This design was run with a modified .lib file in place of the original IHP SG13G2 PDK's. Gate delays, capacitances and power were changed (see the excerpt below), so these are not the results of the original IHP SG13G2. The PDK's .lef, .gds and wire RC files are unchanged.

===== src/rtl/operand_pair_loader.sv =====
// ---------------------------------------------------------------------------
// OperandPairLoader
//
// Collects two consecutive bytes from an upstream valid/ready stream and
// presents them as a registered operand pair to a downstream boolean-logic
// stage. The first accepted byte becomes operandA, the second operandB. The
// pair is held stable while the downstream stage applies backpressure. The
// block counts every consumed pair modulo 256.
//
// Ports
//   clk         sole clock, all state changes on the rising edge
//   rst         synchronous active-high reset
//   flush       synchronous abort of any partially loaded or held pair
//   in_data     upstream byte data (W bits)
//   in_valid    upstream data valid
//   in_ready    block accepts in_data this cycle
//   operandA    first operand of the current pair (registered)
//   operandB    second operand of the current pair (registered)
//   pair_valid  operandA/operandB form a complete pair
//   pair_ready  downstream consumes the pair this cycle
//   pair_count  number of consumed pairs, modulo 256
// ---------------------------------------------------------------------------
module operand_pair_loader #(
  parameter int W = 8
) (
  input  logic         clk,
  input  logic         rst,
  input  logic         flush,
  input  logic [W-1:0] in_data,
  input  logic         in_valid,
  output logic         in_ready,
  output logic [W-1:0] operandA,
  output logic [W-1:0] operandB,
  output logic         pair_valid,
  input  logic         pair_ready,
  output logic [7:0]   pair_count
);

  typedef enum logic [1:0] {
    WAIT_A = 2'd0,
    WAIT_B = 2'd1,
    HOLD   = 2'd2
  } state_t;

  state_t       r_state;
  state_t       w_nextState;
  logic [W-1:0] r_operandA;
  logic [W-1:0] r_operandB;
  logic [7:0]   r_pairCount;
  logic         w_inReady;
  logic         w_pairValid;
  logic         w_inHs;
  logic         w_pairHs;
  logic         w_loadA;
  logic         w_loadB;

  // Handshake decoding and next-state selection. pair_valid depends on the
  // state alone. In HOLD the upstream side is only ready when the downstream
  // side is consuming, which is what lets a new operandA be captured in the
  // same cycle the old pair leaves, so a continuous stream runs without a
  // bubble. Flush forces in_ready low and masks the pair handshake, so
  // nothing is loaded or counted during a flush cycle.
  always_comb begin
    w_nextState = r_state;
    w_loadA     = 1'b0;
    w_loadB     = 1'b0;
    w_pairValid = (r_state == HOLD);
    w_inReady   = 1'b0;

    if (!flush) begin
      case (r_state)
        WAIT_A:  w_inReady = 1'b1;
        WAIT_B:  w_inReady = 1'b1;
        HOLD:    w_inReady = pair_ready;
        default: w_inReady = 1'b0;
      endcase
    end

    w_inHs   = in_valid & w_inReady;
    w_pairHs = w_pairValid & pair_ready & ~flush;

    if (flush) begin
      w_nextState = WAIT_A;
    end else begin
      case (r_state)
        WAIT_A: begin
          if (w_inHs) begin
            w_loadA     = 1'b1;
            w_nextState = WAIT_B;
          end
        end
        WAIT_B: begin
          if (w_inHs) begin
            w_loadB     = 1'b1;
            w_nextState = HOLD;
          end
        end
        HOLD: begin
          if (w_pairHs && w_inHs) begin
            w_loadA     = 1'b1;
            w_nextState = WAIT_B;
          end else if (w_pairHs) begin
            w_nextState = WAIT_A;
          end
        end
        default: w_nextState = WAIT_A;
      endcase
    end
  end

  // State register. Reset wins over everything; flush handling already lives
  // in the next-state logic above.
  always_ff @(posedge clk) begin
    if (rst) begin
      r_state <= WAIT_A;
    end else begin
      r_state <= w_nextState;
    end
  end

  // Operand registers only move on an accepted byte, which keeps the pair
  // frozen for the whole time it sits in HOLD. Flush leaves them untouched.
  always_ff @(posedge clk) begin
    if (rst) begin
      r_operandA <= '0;
      r_operandB <= '0;
    end else begin
      if (w_loadA) begin
        r_operandA <= in_data;
      end
      if (w_loadB) begin
        r_operandB <= in_data;
      end
    end
  end

  // Consumed-pair counter, wrapping naturally at 8 bits. A flushed or
  // reset-discarded pair never produces a pair handshake, so it is not counted.
  always_ff @(posedge clk) begin
    if (rst) begin
      r_pairCount <= 8'd0;
    end else if (w_pairHs) begin
      r_pairCount <= r_pairCount + 8'd1;
    end
  end

  assign in_ready   = w_inReady;
  assign pair_valid = w_pairValid;
  assign operandA   = r_operandA;
  assign operandB   = r_operandB;
  assign pair_count = r_pairCount;

endmodule


===== config.mk =====
export PLATFORM = ihp-sg13g2
export DESIGN_NAME = operand_pair_loader
export DESIGN_NICKNAME = d
export VERILOG_FILES = /design/src/rtl/operand_pair_loader.sv
export SDC_FILE = /design/constraint.sdc
export NUM_CORES = 1
export LEC_CHECK = 0
export BUFFER_PORTS_ARGS = -buffer_cell sg13g2_buf_2
export CORE_MARGIN = 25
export CORE_UTILIZATION = 50
export DETAILED_ROUTE_END_ITERATION = 6
export HOLD_SLACK_MARGIN = 0.08
export LIB_FILES = /design/modified/sg13g2_stdcell_typ_1p20V_25C.lib
export PLACE_DENSITY = 0.84
export SYNTH_ARGS = -nofsm -noshare
export SYNTH_HDL_FRONTEND = slang
export SYNTH_SLANG_ARGS = --single-unit

===== constraint.sdc =====
create_clock -name clk -period 1.2 [get_ports clk]
set_clock_uncertainty 0.1 [all_clocks]
set_input_delay 0.24 -clock clk [delete_from_list [all_inputs] [get_ports clk]]
set_output_delay 0.24 -clock clk [all_outputs]
set_load 0.02 [all_outputs]

===== ihp-sg13g2_excerpts/config.mk =====
# Some lines of ihp-sg13g2/config.mk
# A value set with ?= is a default, which the design's own settings replace.
export DONT_USE_CELLS += \
sg13g2_lgcp_1 \
sg13g2_sighold \
sg13g2_slgcp_1 \
sg13g2_dfrbp_2
export IO_PLACER_V ?= Metal2
export IO_PLACER_H ?= Metal3
export MIN_ROUTING_LAYER    ?= Metal2
export MAX_ROUTING_LAYER    ?= Metal5

===== ihp-sg13g2_excerpts/tech.lef =====
# Some lines of ihp-sg13g2/lef/sg13g2_tech.lef
LAYER Metal2
  TYPE ROUTING ;
  DIRECTION VERTICAL ;
  PITCH 0.48 ;
  WIDTH 0.20 ;
END Metal2
LAYER Metal3
  TYPE ROUTING ;
  DIRECTION HORIZONTAL ;
  PITCH 0.42 ;
  WIDTH 0.20 ;
END Metal3
LAYER Metal4
  TYPE ROUTING ;
  DIRECTION VERTICAL ;
  PITCH 0.48 ;
  WIDTH 0.20 ;
END Metal4
LAYER Metal5
  TYPE ROUTING ;
  DIRECTION HORIZONTAL ;
  PITCH 0.42 ;
  WIDTH 0.20 ;
END Metal5
# Some lines of ihp-sg13g2/lef/sg13g2_stdcell.lef
SITE CoreSite
  CLASS CORE ;
  SIZE 0.48 BY 3.78 ;
END CoreSite

===== ihp-sg13g2_excerpts/setRC.tcl =====
# Some lines of ihp-sg13g2/setRC.tcl
# kohm/um and pF/um, for estimates until the routed wires are extracted.
set_layer_rc -layer Metal2 -resistance 2.53519E-03 -capacitance 1.69121E-04
set_layer_rc -layer Metal3 -resistance 1.54329E-03 -capacitance 1.82832E-04
set_layer_rc -layer Metal4 -resistance 6.31424E-04 -capacitance 1.66454E-04
set_layer_rc -layer Metal5 -resistance 6.84051E-04 -capacitance 8.57431E-05
set_wire_rc -signal -resistance 2.07259E-03 -capacitance 1.73072E-04
set_wire_rc -clock -resistance 2.48603E-03 -capacitance 1.44812E-04

===== ihp-sg13g2_excerpts/modified/cells.lib =====
/* Modified .lib (not the original IHP SG13G2 values) */
/* Excerpt of the modified library that the flow read. Cells: for some kinds of gate, the type with
   the most instances after synthesis (run 1). Some cells of the worst setup path after synthesis
   (run 1) are included. Some of that path's arcs have their delay table, with only the index points
   near the path's slews and loads. Where several tables fit an arc's edges, the slowest sets its
   delay; tables that set no delay on this path are left out. The other tables are samples, cut to
   their first index points. Other cells, attributes and tables are omitted. */
/* /design/modified/sg13g2_stdcell_typ_1p20V_25C.lib (modified) */
library (sg13g2_stdcell_typ_1p20V_25C) {
  delay_model : table_lookup;
  capacitive_load_unit (1,pf);
  leakage_power_unit : "1pW";
  time_unit : "1ns";
  voltage_unit : "1V";
  input_threshold_pct_fall : 50;
  input_threshold_pct_rise : 50;
  nom_voltage : 1.2;
  output_threshold_pct_fall : 50;
  output_threshold_pct_rise : 50;
  slew_lower_threshold_pct_fall : 20;
  slew_lower_threshold_pct_rise : 20;
  slew_upper_threshold_pct_fall : 80;
  slew_upper_threshold_pct_rise : 80;
  power_lut_template (POWER_7x7ds1) {
    variable_1 : input_transition_time;
    variable_2 : total_output_net_capacitance;
  }
  lu_table_template (TIMING_DELAY_7x7ds1) {
    variable_1 : input_net_transition;
    variable_2 : total_output_net_capacitance;
  }
  power_lut_template (passive_POWER_7x1ds1) {
    variable_1 : input_transition_time;
  }
  cell (sg13g2_a21oi_1) {
    area : 9.072;
    cell_leakage_power : 133.938;
    pin (Y) {
      direction : "output";
      function : "!((A1*A2)+B1)";
      max_capacitance : 0.3;
      timing () {
        related_pin : "A1";
        timing_sense : negative_unate;
        timing_type : combinational;
        cell_rise (TIMING_DELAY_7x7ds1) {
          index_1 ("0.0186, 0.0966");
          index_2 ("0.001, 0.0234, 0.039");
          values ( \
            "0.0375282, 0.142962, 0.214989", \
            "0.0581182, 0.16893, 0.241295" \
          );
        }
      }
    }
    pin (A1) {
      direction : "input";
      capacitance : 0.00241114;
    }
    pin (A2) {
      direction : "input";
      capacitance : 0.00243959;
    }
    pin (B1) {
      direction : "input";
      capacitance : 0.00230263;
    }
  }
  cell (sg13g2_and2_1) {
    area : 9.072;
    cell_leakage_power : 280.724;
    pin (X) {
      direction : "output";
      function : "(A*B)";
      max_capacitance : 0.3;
      timing () {
        related_pin : "A";
        timing_sense : positive_unate;
        timing_type : combinational;
        cell_rise (TIMING_DELAY_7x7ds1) {
          index_1 ("0.0186, 0.0966, 0.174");
          index_2 ("0.001, 0.0234");
          values ( \
            "0.0470712, 0.0959082", \
            "0.0699259, 0.119454", \
            "0.0849238, 0.135038" \
          );
        }
      }
    }
    pin (A) {
      direction : "input";
      capacitance : 0.00254256;
    }
    pin (B) {
      direction : "input";
      capacitance : 0.00253612;
    }
  }
  cell (sg13g2_buf_1) {
    area : 7.2576;
    cell_leakage_power : 206.293;
    pin (X) {
      direction : "output";
      function : "A";
      max_capacitance : 0.3;
    }
    pin (A) {
      direction : "input";
      capacitance : 0.00217285;
    }
  }
  cell (sg13g2_buf_4) {
    area : 14.5152;
    pin (X) {
      direction : "output";
      function : "A";
      max_capacitance : 1.2;
      timing () {
        related_pin : "A";
        timing_sense : positive_unate;
        timing_type : combinational;
        cell_fall (TIMING_DELAY_7x7ds1) {
          index_1 ("0.0186, 0.0966");
          index_2 ("0.001, 0.0936, 0.156");
          values ( \
            "0.0593224, 0.120314, 0.153956", \
            "0.0948528, 0.156802, 0.190594" \
          );
        }
      }
    }
    pin (A) {
      direction : "input";
      capacitance : 0.00355406;
    }
  }
  cell (sg13g2_dfrbpq_1) {
    area : 48.9888;
    cell_leakage_power : 627.935;
    pin (Q) {
      direction : "output";
      function : "IQ";
      max_capacitance : 0.3;
      timing () {
        related_pin : "CLK";
        timing_sense : non_unate;
        timing_type : rising_edge;
        cell_rise (TIMING_DELAY_7x7ds1) {
          index_1 ("0.0186, 0.0966");
          index_2 ("0.001, 0.0234, 0.039");
          values ( \
            "0.159438, 0.225987, 0.270169", \
            "0.197761, 0.264896, 0.309197" \
          );
        }
      }
    }
    pin (CLK) {
      direction : "input";
      capacitance : 0.00185569;
      internal_power () {
        rise_power (passive_POWER_7x1ds1) {
          index_1 ("0.0186, 0.0966, 0.174");
          values ( \
            "0.0174539, 0.0168436, 0.0168853" \
          );
        }
      }
    }
    pin (D) {
      direction : "input";
      capacitance : 0.000951145;
    }
    pin (RESET_B) {
      direction : "input";
      capacitance : 0.00340806;
    }
    ff (IQ,IQN) {
      clear : "RESET_B'";
      clocked_on : "CLK";
      next_state : "D";
    }
  }
  cell (sg13g2_inv_1) {
    area : 5.4432;
    cell_leakage_power : 102.065;
    pin (Y) {
      direction : "output";
      function : "!(A)";
      max_capacitance : 0.3;
      timing () {
        related_pin : "A";
        timing_sense : negative_unate;
        timing_type : combinational;
        cell_rise (TIMING_DELAY_7x7ds1) {
          index_1 ("0.0186, 0.0966, 0.174");
          index_2 ("0.001, 0.0234");
          values ( \
            "0.0224155, 0.0925376", \
            "0.0434184, 0.138843", \
            "0.0539106, 0.175523" \
          );
        }
      }
    }
    pin (A) {
      direction : "input";
      capacitance : 0.00197854;
    }
  }
  cell (sg13g2_nand2_1) {
    area : 7.2576;
    cell_leakage_power : 181.99;
    pin (Y) {
      direction : "output";
      function : "!(A*B)";
      max_capacitance : 0.3;
      internal_power () {
        related_pin : "B";
        rise_power (POWER_7x7ds1) {
          index_1 ("0.0186, 0.0966");
          index_2 ("0.001, 0.0234");
          values ( \
            "0.00243605, 0.0026203", \
            "0.00224554, 0.0024503" \
          );
        }
      }
    }
    pin (A) {
      direction : "input";
      capacitance : 0.00199129;
    }
    pin (B) {
      direction : "input";
      capacitance : 0.0020549;
    }
  }
  cell (sg13g2_nand3b_1) {
    area : 12.7008;
    pin (Y) {
      direction : "output";
      function : "!(!A_N*B*C)";
      max_capacitance : 0.3;
      timing () {
        related_pin : "C";
        timing_sense : negative_unate;
        timing_type : combinational;
        cell_fall (TIMING_DELAY_7x7ds1) {
          index_1 ("0.0186, 0.0966, 0.174");
          index_2 ("0.001, 0.0234");
          values ( \
            "0.0518018, 0.168827", \
            "0.0732907, 0.195178", \
            "0.0876598, 0.217604" \
          );
        }
      }
    }
    pin (A_N) {
      direction : "input";
      capacitance : 0.00153357;
    }
    pin (B) {
      direction : "input";
      capacitance : 0.00205143;
    }
    pin (C) {
      direction : "input";
      capacitance : 0.00206299;
    }
  }
  cell (sg13g2_nor2_1) {
    area : 7.2576;
    cell_leakage_power : 99.5082;
    pin (Y) {
      direction : "output";
      function : "!(A+B)";
      max_capacitance : 0.3;
    }
    pin (A) {
      direction : "input";
      capacitance : 0.00276702;
    }
    pin (B) {
      direction : "input";
      capacitance : 0.00265634;
    }
  }
  cell (sg13g2_nor4_1) {
    area : 10.8864;
    pin (Y) {
      direction : "output";
      function : "!(A+B+C+D)";
      max_capacitance : 0.3;
      timing () {
        related_pin : "B";
        timing_sense : negative_unate;
        timing_type : combinational;
        cell_rise (TIMING_DELAY_7x7ds1) {
          index_1 ("0.0186, 0.0966");
          index_2 ("0.001, 0.0234, 0.039");
          values ( \
            "0.117631, 0.400485, 0.594721", \
            "0.144197, 0.428353, 0.623225" \
          );
        }
      }
    }
    pin (A) {
      direction : "input";
      capacitance : 0.00271794;
    }
    pin (B) {
      direction : "input";
      capacitance : 0.00273273;
    }
    pin (C) {
      direction : "input";
      capacitance : 0.00270482;
    }
    pin (D) {
      direction : "input";
      capacitance : 0.00257766;
    }
  }
  cell (sg13g2_tiehi) {
    area : 7.2576;
    cell_leakage_power : 99.293;
    pin (L_HI) {
      direction : "output";
      function : "1";
    }
  }
  cell (sg13g2_xnor2_1) {
    area : 14.5152;
    cell_leakage_power : 235.668;
    pin (Y) {
      direction : "output";
      function : "!(A^B)";
      max_capacitance : 0.3;
      timing () {
        related_pin : "B";
        timing_sense : positive_unate;
        timing_type : combinational;
        when : "A";
        cell_rise (TIMING_DELAY_7x7ds1) {
          index_1 ("0.0966, 0.174, 0.3294");
          index_2 ("0.001, 0.0234");
          values ( \
            "0.0953144, 0.160229", \
            "0.115595, 0.181359", \
            "0.144241, 0.212377" \
          );
        }
      }
      internal_power () {
        related_pin : "B";
        rise_power (POWER_7x7ds1) {
          index_1 ("0.0186, 0.0966");
          index_2 ("0.001, 0.0234, 0.039");
          values ( \
            "0.0141593, 0.0141004, 0.0137792", \
            "0.0135591, 0.0138397, 0.0137715" \
          );
        }
      }
    }
    pin (A) {
      direction : "input";
      capacitance : 0.00449743;
    }
    pin (B) {
      direction : "input";
      capacitance : 0.00407065;
    }
  }
}

(results with the modified .lib)
### Word level (Yosys, flattened, before mapping)

Index checks and enable logic that the tools add are counted.

* output and inout port bits: 26
* bits in registers: 26
* input bits: 13

* reductions and logical operators: 5
* multiplexer cells: 13
* equality and inequality tests: 5
* bitwise logic cells: 4
* $add $sub $neg: 1

Operator list (number)
* adder 8 x 1 -> 8 bit, second input constant: 1
* 2-to-1 mux 2 bit: 4
* 2-to-1 mux 1 bit: 6
* case mux 2 bit (3 select lines): 1
* != test 2 bit, second input constant: 2
* case mux 1 bit (2 select lines): 2
* OR reduction 2 bit: 2
* AND 1 bit: 3
* != test 3 x 1 -> 1 bit, second input constant: 1
* AND reduction 3 bit: 1
* == test 2 x 1 -> 1 bit, second input constant: 1
* == test 2 bit, second input constant: 1
* zero test 2 bit: 1
* logical AND 1 bit: 1
* NOT 1 bit: 1

### Longest topological paths before layout

Gate-level depths: netlist (run 1).

* depth after elaboration: 9
* mapped depth: 5
* depth with buffers taken out: 4

### Worst setup path before layout (run 1)

Ideal clock, no wire load.

* path kind: reg-to-reg
* from: register r_pairCount[0] (netlist: pair_count[0])
* to: register r_pairCount[6] (netlist: pair_count[6])
* slack: 257 ps
* data arrival time: 715 ps
* stages on the path, launching flop included: 6
* path buffers: 1
* period minus slack after synthesis: 943 ps
* cells stage by stage: dfrbpq_1 nand3b_1 buf_4 nor4_1 xnor2_1 nor2_1

* word-level cells in the longest chain between the ends: 1

RTL lines
* from (decl): line 49 `logic [7:0] r_pairCount;`
* from (signal assigned): line 143 `r_pairCount <= r_pairCount + 8'd1;`
* adder 8 x 1 -> 8 bit: line 143

No other way between the ends.
A chain may end at the register's enable or synchronous reset.

### Worst setup path in the final report (run 1)

* from: register r_state[0]
* to: output pair_valid

* word-level cells in the longest chain between the ends: 1

RTL lines
* from (decl): line 45 `state_t r_state;`
* from (signal assigned): line 117 `r_state <= w_nextState;`
* == test 2 bit: line 67 `w_pairValid = (r_state == HOLD);`
* to (decl): line 34 `output logic pair_valid,`

No other way between the ends.

### Use of the excerpt's cells after synthesis (run 1)

Instances and area
* nand2_1: number 28, area 203.2 um^2
* dfrbpq_1: number 26, area 1273.7 um^2
* a21oi_1: number 10, area 90.7 um^2
* nor2_1: number 10, area 72.6 um^2
* xnor2_1: number 8, area 116.1 um^2
* inv_1: number 5, area 27.2 um^2
* buf_1: number 4, area 29.0 um^2
* nor4_1: number 3, area 32.7 um^2
* buf_4: number 1, area 14.5 um^2
* nand3b_1: number 1, area 12.7 um^2
* and2_1: number 1, area 9.1 um^2
* tiehi: number 1, area 7.3 um^2
* types not in the excerpt (10): number 33, area 362.8 um^2
* all cells: number 131, area 2251.6 um^2

### Slew, load and delay along the worst setup path after synthesis (run 1)

Ideal clock, no wire load.

* path kind: reg-to-reg
* clock arrival at the launching flip-flop: 0.0000 ns

Arc by arc
* dfrbpq_1: pins CLK -> Q, edge in and out rise -> rise, input slew 0.0000 ns, load 0.0267 pF, cell delay 0.2260 ns, arrival at the output 0.2260 ns
* nand3b_1: pins C -> Y, edge in and out rise -> fall, input slew 0.1186 ns, load 0.0034 pF, cell delay 0.0907 ns, arrival at the output 0.3166 ns
* buf_4: pins A -> X, edge in and out fall -> fall, input slew 0.0536 ns, load 0.0187 pF, cell delay 0.0870 ns, arrival at the output 0.4036 ns
* nor4_1: pins B -> Y, edge in and out fall -> rise, input slew 0.0288 ns, load 0.0041 pF, cell delay 0.1601 ns, arrival at the output 0.5638 ns
* xnor2_1: pins B -> Y, edge in and out rise -> rise, input slew 0.1454 ns, load 0.0027 pF, cell delay 0.1132 ns, arrival at the output 0.6769 ns
* nor2_1: pins B -> Y, edge in and out rise -> fall, input slew 0.0704 ns, load 0.0010 pF, cell delay 0.0381 ns, arrival at the output 0.7150 ns

* data arrival time: 0.7150 ns
* data required time: 0.9724 ns
* slack: 0.2574 ns

(results with the modified .lib)
==> impl_metrics.json, run 1 <==
{
  "critPathLaunchType": "register",
  "detailroute.wirelength.metal3_um": 1889,
  "finalCriticalPeriod_ns": 1.076,
  "netlist_instances": 131,
  "area.growth.synth_to_final_pct": 27.88,
  "worst_hold_startpoint": "in_data[6]",
  "routed_via_density": 4.966,
  "floorplan.initialDensity_pct": 52.90,
  "clock_tree.htree_level_count": 2,
  "cpMaxStageDelayCell": "dfrbpq_1",
  "timing.final.max_slew_violations": 0,
  "diodes": 0,
  "maxClockFrequency_ghz": 0.9292,
  "cp_slowest_stage_delay_ns": 0.21,
  "worstMarginPinSlew_ns": 0.2677,
  "synth_seq_area_share_pct": 56.57,
  "gpl.final_weighted_congestion": 0.5165,
  "final.period_utilization_pct": 89.69,
  "final_cell_mix": "buf_2 (43), nand2_1 (28), dfrbpq_1 (26), tiehi (26)",
  "fp.coreArea_um2": 4257,
  "post_synth_and_or_nand_nor_area_fraction_pct": 23.85,
  "cp_data_arrival_time_ns": 0.74,
  "grt_start_max_net_pins": 9,
  "design_power_total_mw": 2.220,
  "first_pass_detailed_route_iteration_total": 4,
  "most_common_library_cell_in_the_layout_ignoring_fill_and_taps": "buf_2",
  "wl_per_cell_um": 22.31,
  "synth_largest_type_area_fraction_pct": 56.57,
  "synth.area.top_cells": "dfrbpq_1 (57%), nand2_1 (9.0%), a21oi_2 (5.2%)",
  "number_of_global_route_vias_before_repair": 1079,
  "grt_antenna_before_repair": 0,
  "finalSetupViolations": 0,
  "cts_root_buf": "buf_2",
  "metal2_length_um": 2605,
  "synth.largest_area_cell": "dfrbpq_1",
  "postSynthAreaPerCell_um2": 17.19,
  "final_core_util_pct": 67.65,
  "clock_tree_buf_depth": 2,
  "die_h_um": 117.1,
  "synth_comb_area_leader": "simple AND/OR/NAND/NOR gates",
  "gr-usage-all-layers_pct": 4.972,
  "dp.cells": 195,
  "pwr_density_cell_nw_per_um2": 771.1,
  "post_synth_mux_area_share_pct": 0,
  "io_buffer_count": 38,
  "unrepaired_setup_endpoints_after_global_routing": "false",
  "ir_worst_vdd_mv": 7.405,
  "fanout_violations": 0,
  "slew-limit-headroom_pct": 89.32,
  "core.rowCount": 17,
  "clock_latency_ns": 0.18,
  "post_synth_xor_area_fraction_pct": 5.157,
  "global_route_wire_length_before_repair_um": 7322,
  "cts_tree": "done",
  "crit_path_max_fanout": 7,
  "fp.dieW_um": 117.1,
  "drt_iter0_markers": 69,
  "clk_pin_slew_worst_paths_ns": 0.06,
  "run_status": "completed",
  "nWellTaps": 0,
  "fin_hold_ws_ns": 0.1019,
  "setup_total_negative_slack_ns": 0,
  "min-delay-path-class": "in -> reg",
  "cts_setup_buffers": 0,
  "launch_instance_of_the_worst_register_to_register_path": "r_state[1]$_SDFFE_PP0P_",
  "drt_drc_violations_left": 0,
  "ioPinCount": 39,
  "layout-drive-gt1-share_pct": 26.34,
  "synth_area_um2": 2252,
  "max-cap-violations": 0,
  "routed_via_count": 1018,
  "finish.net_count": 218,
  "fraction_of_the_mapped_netlist_area_in_compound_gates_pct": 9.668,
  "clock_sink_count": 26,
  "path_cells": "nand2b_1 > inv_1 > buf_2",
  "dieArea_um2": 13710,
  "library_cells_used_by_synthesis": 22,
  "ys_warn_count": 1,
  "drtAntennaViolNets": 0,
  "ys_ff_latch": 26,
  "grt_overflow_total": 0,
  "routed_wire_length_um": 4573,
  "worst_setup_path_startpoint": "r_state[0]$_SDFFE_PP0P_",
  "criticalPathCategory": "reg -> out",
  "crit_path_capture_type": "output pin",
  "wl_metal4_um": 77,
  "final-instance-count-excl-fill": 205,
  "hpwl_um": 3837,
  "cts_repair_resize_count": 0,
  "tritoncts.num_buffers": 5,
  "p_leak_nw": 164.3,
  "timing_hold_violations_final": 0,
  "required_time_of_the_critical_path_ns": 0.86,
  "cts_hold_buf": 0
}
[where the power goes]
| group | switching (mW) | internal [mW] | total [mW] |
|---|---|---|---|
| Clock | 0.143 | 0.0957 | 0.239 |
| Combinational | 0.0534 | 0.0508 | 0.104 |
| Sequential | 0.00508 | 1.87 | 1.88 |
| Total | 0.201 | 2.02 | 2.22 |
[cell families after synthesis]
kind of cell / after synthesis
DFF: 26
AOI/OAI and AO/OA: 19
other: 1
buffers and inverters: 13
and+or+nand+nor: 64
xor gates and xnor gates: 8
[path summary, 6_finish.rpt]
check | slack [ns] | endpoint | depth (start not counted)
worst min register to register | 0.18 | operandB[1]$_SDFFE_PP0P_ | 2
worst min-delay path | 0.10 | operandB[6]$_SDFFE_PP0P_ | 3
worst max-delay path | 0.12 | pair_valid | 3
worst max register to register | 0.14 | operandA[1]$_SDFFE_PP0P_ | 5
[worst max-delay path, delay by kind of cell (launching register included)]
family        cells  cell delay, ns
buf+inv           2            0.18
flops             1            0.21
simple gates      1            0.16
[metrics by stage]
| step | cell area (um2) | worst slack, ns |
|---|---|---|
| 2_1_floorplan | 2433 | 0.2574 |
| 3_3_place_gp | 2774 | 0.07261 |
| 3_5_place_dp | 2774 | -0.01710 |
| 4_1_cts | 2830 | 0.1141 |
| 5_1_grt | 2879 | 0.009314 |
| 6_report | 2879 | 0.1238 |
[layout make-up]
class	count	area [um2]
clock buffers	5	45.36
clock inverters	2	10.89
fillers	213	1377
inverters	6	38.10
multi-input cells	91	870.9
flip-flops and latches	26	1274
tie cells	26	188.7
repair buffers	49	451.8
[synthesized netlist by cell type]
library cell / n
nor4_2: 1
nor2b_1: 2
a22oi_1: 1
buf_1: 4
inv_4: 1
xnor2_1: 8
nand2b_1: 9
nor4_1: 3
nand3_1: 2
buf_2: 2
nor2_1: 10
and2_1: 1
nor3_1: 6
nor2b_2: 1
a21oi_2: 8
nand2_1: 28
inv_1: 5
a21oi_1: 10
tiehi: 1
nand3b_1: 1
dfrbpq_1: 26
buf_4: 1
[sequential cells by signal, indices dropped and copies added (netlist names)]
signal,count
r_state,2
pair_count,8
operandB,8
operandA,8
[metal layers]
metal | part of all wire, % | vias to the layer above | global-route usage [%]
Metal1 | - | 567 | -
Metal2 | 57 | 438 | 13.43
Metal3 | 41 | 13 | 7.071
Metal4 | 1.7 | 0 | 0.1692
Metal5 | 0 | - | 0
Note: power is estimated with default switching activity, not from simulation.
==> run 2: changes to the inputs <==
--- a/config.mk
+++ b/config.mk
@@ -6,12 +6,13 @@
 export NUM_CORES = 1
 export LEC_CHECK = 0
 export BUFFER_PORTS_ARGS = -buffer_cell sg13g2_buf_2
+export CORE_ASPECT_RATIO = 1.2
 export CORE_MARGIN = 25
-export CORE_UTILIZATION = 50
+export CORE_UTILIZATION = 32
 export DETAILED_ROUTE_END_ITERATION = 6
 export HOLD_SLACK_MARGIN = 0.08
 export LIB_FILES = /design/modified/sg13g2_stdcell_typ_1p20V_25C.lib
-export PLACE_DENSITY = 0.84
+export PLACE_DENSITY = 0.6
 export SYNTH_ARGS = -nofsm -noshare
 export SYNTH_HDL_FRONTEND = slang
 export SYNTH_SLANG_ARGS = --single-unit
(results with the modified .lib)
==> impl_metrics.json, run 2 (synthesized netlist as in run 1, its figures left out) <==
{
  "holdPathStages": 3,
  "core.rowCount": 23,
  "grt_antenna_before_repair": 0,
  "worst_hold_startpoint": "in_data[5]",
  "pwr_density_cell_nw_per_um2": 801.8,
  "area.growth.synth_to_final_pct": 28.28,
  "gpl.final_weighted_congestion": 0.5258,
  "crit_path_capture_type": "output pin",
  "worstRegToRegCells": 5,
  "power.clock.fraction_pct": 14.1,
  "unrepaired_setup_endpoints_after_global_routing": "false",
  "tritoncts.num_buffers": 5,
  "clock_tree.htree_level_count": 2,
  "p_leak_nw": 403.3,
  "slew-limit-headroom_pct": 87.88,
  "cts_root_buf": "buf_4",
  "area_of_the_multi_input_gates_um2": 870.9,
  "global_route_wire_length_before_repair_um": 7207,
  "p_comb_share_pct": 4.4,
  "dieArea_um2": 17960,
  "seq_area_um2": 1274,
  "drt_drc_violations_left": 0,
  "ioPinCount": 39,
  "cts_repair_resize_count": 0,
  "kind_of_cell_with_the_highest_combined_delay_on_the_critical_path": "flip-flops",
  "floorplan.initialDensity_pct": 34.15,
  "cts_setup_buffers": 0,
  "final_cell_area_um2": 2889,
  "whs_endpoint": "operandB[5]$_SDFFE_PP0P_",
  "cp_slowest_stage_delay_ns": 0.21,
  "diodes": 0,
  "worst-r2r-setup-slack_ns": 0.17,
  "path_cells": "nand2b_1 > inv_1 > buf_2",
  "number_of_global_route_vias_before_repair": 1092,
  "setup_total_negative_slack_ns": 0,
  "switch_pwr_mw": 0.2155,
  "min-delay-path-class": "in -> reg",
  "timing.final.max_slew_violations": 0,
  "grt_start_max_net_pins": 9,
  "p_int_mw": 2.100,
  "hpwl_um": 3841,
  "finalSetupViolations": 0,
  "most_common_library_cell_in_the_layout_ignoring_fill_and_taps": "buf_2",
  "reg2reg_to": "operandA[3]$_SDFFE_PP0P_",
  "critPathLaunchType": "register",
  "worstMarginPinSlew_ns": 0.3039,
  "maxClockFrequency_ghz": 0.9362,
  "first_pass_detailed_route_iteration_total": 4,
  "fanout_violations": 0,
  "fp.dieW_um": 126.6,
  "cp_data_arrival_time_ns": 0.73,
  "placedInstanceArea_um2": 2805,
  "p_seq_share_pct": 81.5,
  "io_buffer_count": 38,
  "drt_iter0_markers": 52,
  "ir_worst_vdd_mv": 7.575,
  "layout-drive-gt1-share_pct": 26.96,
  "nWellTaps": 0,
  "crit_path_max_fanout": 6,
  "cts_hold_buf": 0,
  "worstPathBufferInverterCount": 2,
  "finalCriticalPeriod_ns": 1.068,
  "launch_instance_of_the_worst_register_to_register_path": "r_state[1]$_SDFFE_PP0P_",
  "switching_share_pct": 9.304,
  "cpMaxStageDelayCell": "dfrbpq_1",
  "die_h_um": 141.9,
  "run_status": "completed",
  "clk_pin_slew_worst_paths_ns": 0.04,
  "cts_tree": "done",
  "gr-usage-all-layers_pct": 3.768,
  "clock_sink_count": 26,
  "final_core_util_pct": 43.81,
  "clock_latency_ns": 0.18,
  "design_power_total_mw": 2.316,
  "wl_per_cell_um": 23.00,
  "max-cap-violations": 0,
  "final_cell_mix": "buf_2 (38), nand2_1 (28), dfrbpq_1 (26), tiehi (26)",
  "timing_hold_violations_final": 0,
  "final.period_utilization_pct": 89.01,
  "fillCellCount": 423,
  "criticalPathCategory": "reg -> out",
  "fp.coreArea_um2": 6594,
  "routed_wire_length_um": 4692,
  "finish.net_count": 217,
  "drtAntennaViolNets": 0,
  "grt_overflow_total": 0,
  "routed_via_count": 978,
  "required_time_of_the_critical_path_ns": 0.86,
  "clock_tree_buf_depth": 2,
  "routed_via_density": 4.794
}
run 2: cell count changes in the layout (fill, tap and decap cells not counted), sizes merged:
cell | previous run | this run
buf | 51 | 53
dlygate4sd3 | 3 | 0
run 2: layout make-up:
type                    instances  area share (%)
flip-flops and latches         26           44.10
clock buffers                   5           2.513
inverters                       6           1.319
repair buffers                 48           15.01
tie cells                      26           6.533
multi-input cells              91           30.15
clock inverters                 2          0.3769
run 2: per-stage QoR:
stage          setup WS (ns)  hold slack [ns]  cells
2_1_floorplan         0.2574           0.1995    156
3_5_place_dp         0.07451           0.1707    197
5_1_grt              0.05785          0.09695    204
4_1_cts               0.1302          0.09882    204
6_report              0.1319           0.1108    204
3_3_place_gp          0.1293           0.1649    197
run 2: worst max-delay path by stage:
stage	startpoint	end	slack (ns)	depth (start not counted)
finish	r_state[0]$_SDFFE_PP0P_	pair_valid	0.13	3
global route	r_state[1]$_SDFFE_PP0P_	pair_valid	0.06	3
CTS	r_state[0]$_SDFFE_PP0P_	pair_valid	0.13	3
detailed placement	flush	pair_count[7]$_SDFFE_PP0P_	0.07	5
global placement	flush	operandA[6]$_SDFFE_PP0P_	0.13	5
floorplan	pair_count[0]$_SDFFE_PP0P_	pair_count[6]$_SDFFE_PP0P_	0.26	5
run 2: layer usage:
metal   GRT usage, %  wire [um]  up-vias
Metal5             0          0        -
Metal4             0         63        0
Metal3         6.540       2164        9
Metal2         8.765       2465      404
Metal1             -          -      565
run 2: tightest hold or removal path, stage by stage:
cell and delay [ns]:
buf_2 0.06, nand2_1 0.03, a21oi_1 0.03
run 2: power groups by stage:
stage	logic [mW]	registers (mW)	clock network [mW]
floorplan	0.0480	1.92	0
CTS	0.104	1.89	0.346
global placement	0.101	1.91	0
global route	0.115	1.88	0.384
finish	0.103	1.89	0.326
detailed placement	0.103	1.91	0
==> run 3: changes to the inputs <==
--- a/config.mk
+++ b/config.mk
@@ -6,13 +6,16 @@
 export NUM_CORES = 1
 export LEC_CHECK = 0
 export BUFFER_PORTS_ARGS = -buffer_cell sg13g2_buf_2
+export CELL_PAD_IN_SITES_DETAIL_PLACEMENT = 1
+export CELL_PAD_IN_SITES_GLOBAL_PLACEMENT = 1
 export CORE_ASPECT_RATIO = 1.2
 export CORE_MARGIN = 25
 export CORE_UTILIZATION = 32
 export DETAILED_ROUTE_END_ITERATION = 6
 export HOLD_SLACK_MARGIN = 0.08
 export LIB_FILES = /design/modified/sg13g2_stdcell_typ_1p20V_25C.lib
-export PLACE_DENSITY = 0.6
+export PLACE_DENSITY = 0.72
 export SYNTH_ARGS = -nofsm -noshare
 export SYNTH_HDL_FRONTEND = slang
 export SYNTH_SLANG_ARGS = --single-unit
+export TNS_END_PERCENT = 5
(results with the modified .lib)
==> impl_metrics.json, run 3 (synthesized netlist as in run 1, its figures left out) <==
{
  "dp.cells": 196,
  "fin_hold_ws_ns": 0.1053,
  "clk_pin_slew_worst_paths_ns": 0.04,
  "routed_wire_length_um": 4975,
  "cp_slowest_stage_delay_ns": 0.20,
  "dieArea_um2": 17960,
  "timing_hold_violations_final": 0,
  "layout-drive-gt1-share_pct": 26.60,
  "critPathLaunchType": "register",
  "ioPinCount": 39,
  "fp.coreArea_um2": 6594,
  "core.rowCount": 23,
  "grt_overflow_total": 0,
  "gr-usage-all-layers_pct": 4.018,
  "design_power_total_mw": 2.312,
  "maxClockFrequency_ghz": 0.9260,
  "finalCriticalPeriod_ns": 1.080,
  "first_pass_detailed_route_iteration_total": 4,
  "area.growth.synth_to_final_pct": 27.24,
  "finalSetupViolations": 0,
  "placedInstanceArea_um2": 2781,
  "timing.final.max_slew_violations": 0,
  "gpl.final_weighted_congestion": 0.5059,
  "floorplan.initialDensity_pct": 34.15,
  "kind_of_cell_with_the_highest_combined_delay_on_the_critical_path": "flip-flops",
  "io_buffer_count": 38,
  "fanout_violations": 0,
  "p_leak_nw": 378.9,
  "fp.dieW_um": 126.6,
  "cts_tree": "done",
  "criticalPathCategory": "reg -> out",
  "routed_via_density": 4.946,
  "required_time_of_the_critical_path_ns": 0.86,
  "cpMaxStageDelayCell": "dfrbpq_1",
  "area_of_the_multi_input_gates_um2": 870.9,
  "cts_repair_resize_count": 0,
  "clock_tree.htree_level_count": 2,
  "die_h_um": 141.9,
  "cp_data_arrival_time_ns": 0.74,
  "diodes": 0,
  "clock_latency_ns": 0.18,
  "pwr_density_cell_nw_per_um2": 807.1,
  "cts_setup_buffers": 0,
  "metal2_length_um": 2973,
  "max-cap-violations": 0,
  "worstPathBufferInverterCount": 2,
  "number_of_global_route_vias_before_repair": 1118,
  "crit_path_capture_type": "output pin",
  "nWellTaps": 0,
  "detailroute.wirelength.metal3_um": 1946,
  "path_cells": "nand2b_1 > inv_1 > buf_2",
  "ir_worst_vdd_mv": 2.969,
  "drt_iter0_markers": 36,
  "final.period_utilization_pct": 89.99,
  "run_status": "completed",
  "unrepaired_setup_endpoints_after_global_routing": "false",
  "slew-limit-headroom_pct": 91.70,
  "wl_per_cell_um": 24.51,
  "most_common_library_cell_in_the_layout_ignoring_fill_and_taps": "buf_2",
  "global_route_wire_length_before_repair_um": 7725,
  "grt_antenna_before_repair": 0,
  "final-instance-count-excl-fill": 203,
  "min-delay-path-class": "in -> reg",
  "finish.net_count": 216,
  "final_cell_area_um2": 2865,
  "cts_hold_buf": 0,
  "final_core_util_pct": 43.45,
  "worstMarginPinSlew_ns": 0.2081,
  "routed_via_count": 1004,
  "tritoncts.num_buffers": 5,
  "layout_setup_ws_ns": 0.1201,
  "wl_metal4_um": 55,
  "final_cell_mix": "buf_2 (38), nand2_1 (28), dfrbpq_1 (26), tiehi (26)",
  "cts_root_buf": "buf_4",
  "fillCellCount": 479,
  "hpwl_um": 4129,
  "seq_area_um2": 1274,
  "setup_total_negative_slack_ns": 0,
  "clock_sink_count": 26,
  "grt_start_max_net_pins": 9,
  "clock_tree_buf_depth": 2,
  "crit_path_max_fanout": 7,
  "drt_drc_violations_left": 0,
  "placement_setup_slack_ns": 0.03249,
  "drtAntennaViolNets": 0
}
[run 3: cell types whose count changed in the layout (fill, tap and decap cells not counted), sizes merged]
cell | previous run | this run
buf | 53 | 52
[run 3: area by class of cell]
class | instances | share of cell area (%)
Inverter | 6 | 1.330
Timing Repair Buffer | 47 | 14.31
Clock buffer | 5 | 2.533
Tie cell | 26 | 6.586
Sequential cell | 26 | 44.46
Multi-Input combinational cell | 91 | 30.40
Clock inverter | 2 | 0.3800
[run 3: worst reg2reg max path, stage delays in order (launching register included)]
cell and delay [ns]:
dfrbpq_1 0.21, nand3b_1 0.17, nor4_1 0.25, xnor2_1 0.13, nor2_1 0.05
[run 3: worst paths after layout]
| kind | startpoint | endpoint | slack (ns) | cells after the start |
|---|---|---|---|---|
| setup / recovery | r_state[0]$_SDFFE_PP0P_ | pair_valid | 0.12 | 3 |
| hold / removal | rst | operandB[2]$_SDFFE_PP0P_ | 0.11 | 2 |
| setup reg to reg | pair_count[0]$_SDFFE_PP0P_ | pair_count[6]$_SDFFE_PP0P_ | 0.17 | 4 |
| hold reg to reg | operandB[5]$_SDFFE_PP0P_ | operandB[5]$_SDFFE_PP0P_ | 0.18 | 2 |
[run 3: report_power, final]
part	switching (mW)	internal, mW
Clock	0.155	0.170
Combinational	0.0547	0.0453
Sequential	0.00524	1.88
[run 3: routing by layer]
layer	GRT usage, %	share of wire (%)	vias up
Metal5	0	0	-
Metal4	0	1.1	0
Metal3	5.540	39	10
Metal2	11.22	60	429
Metal1	-	-	565
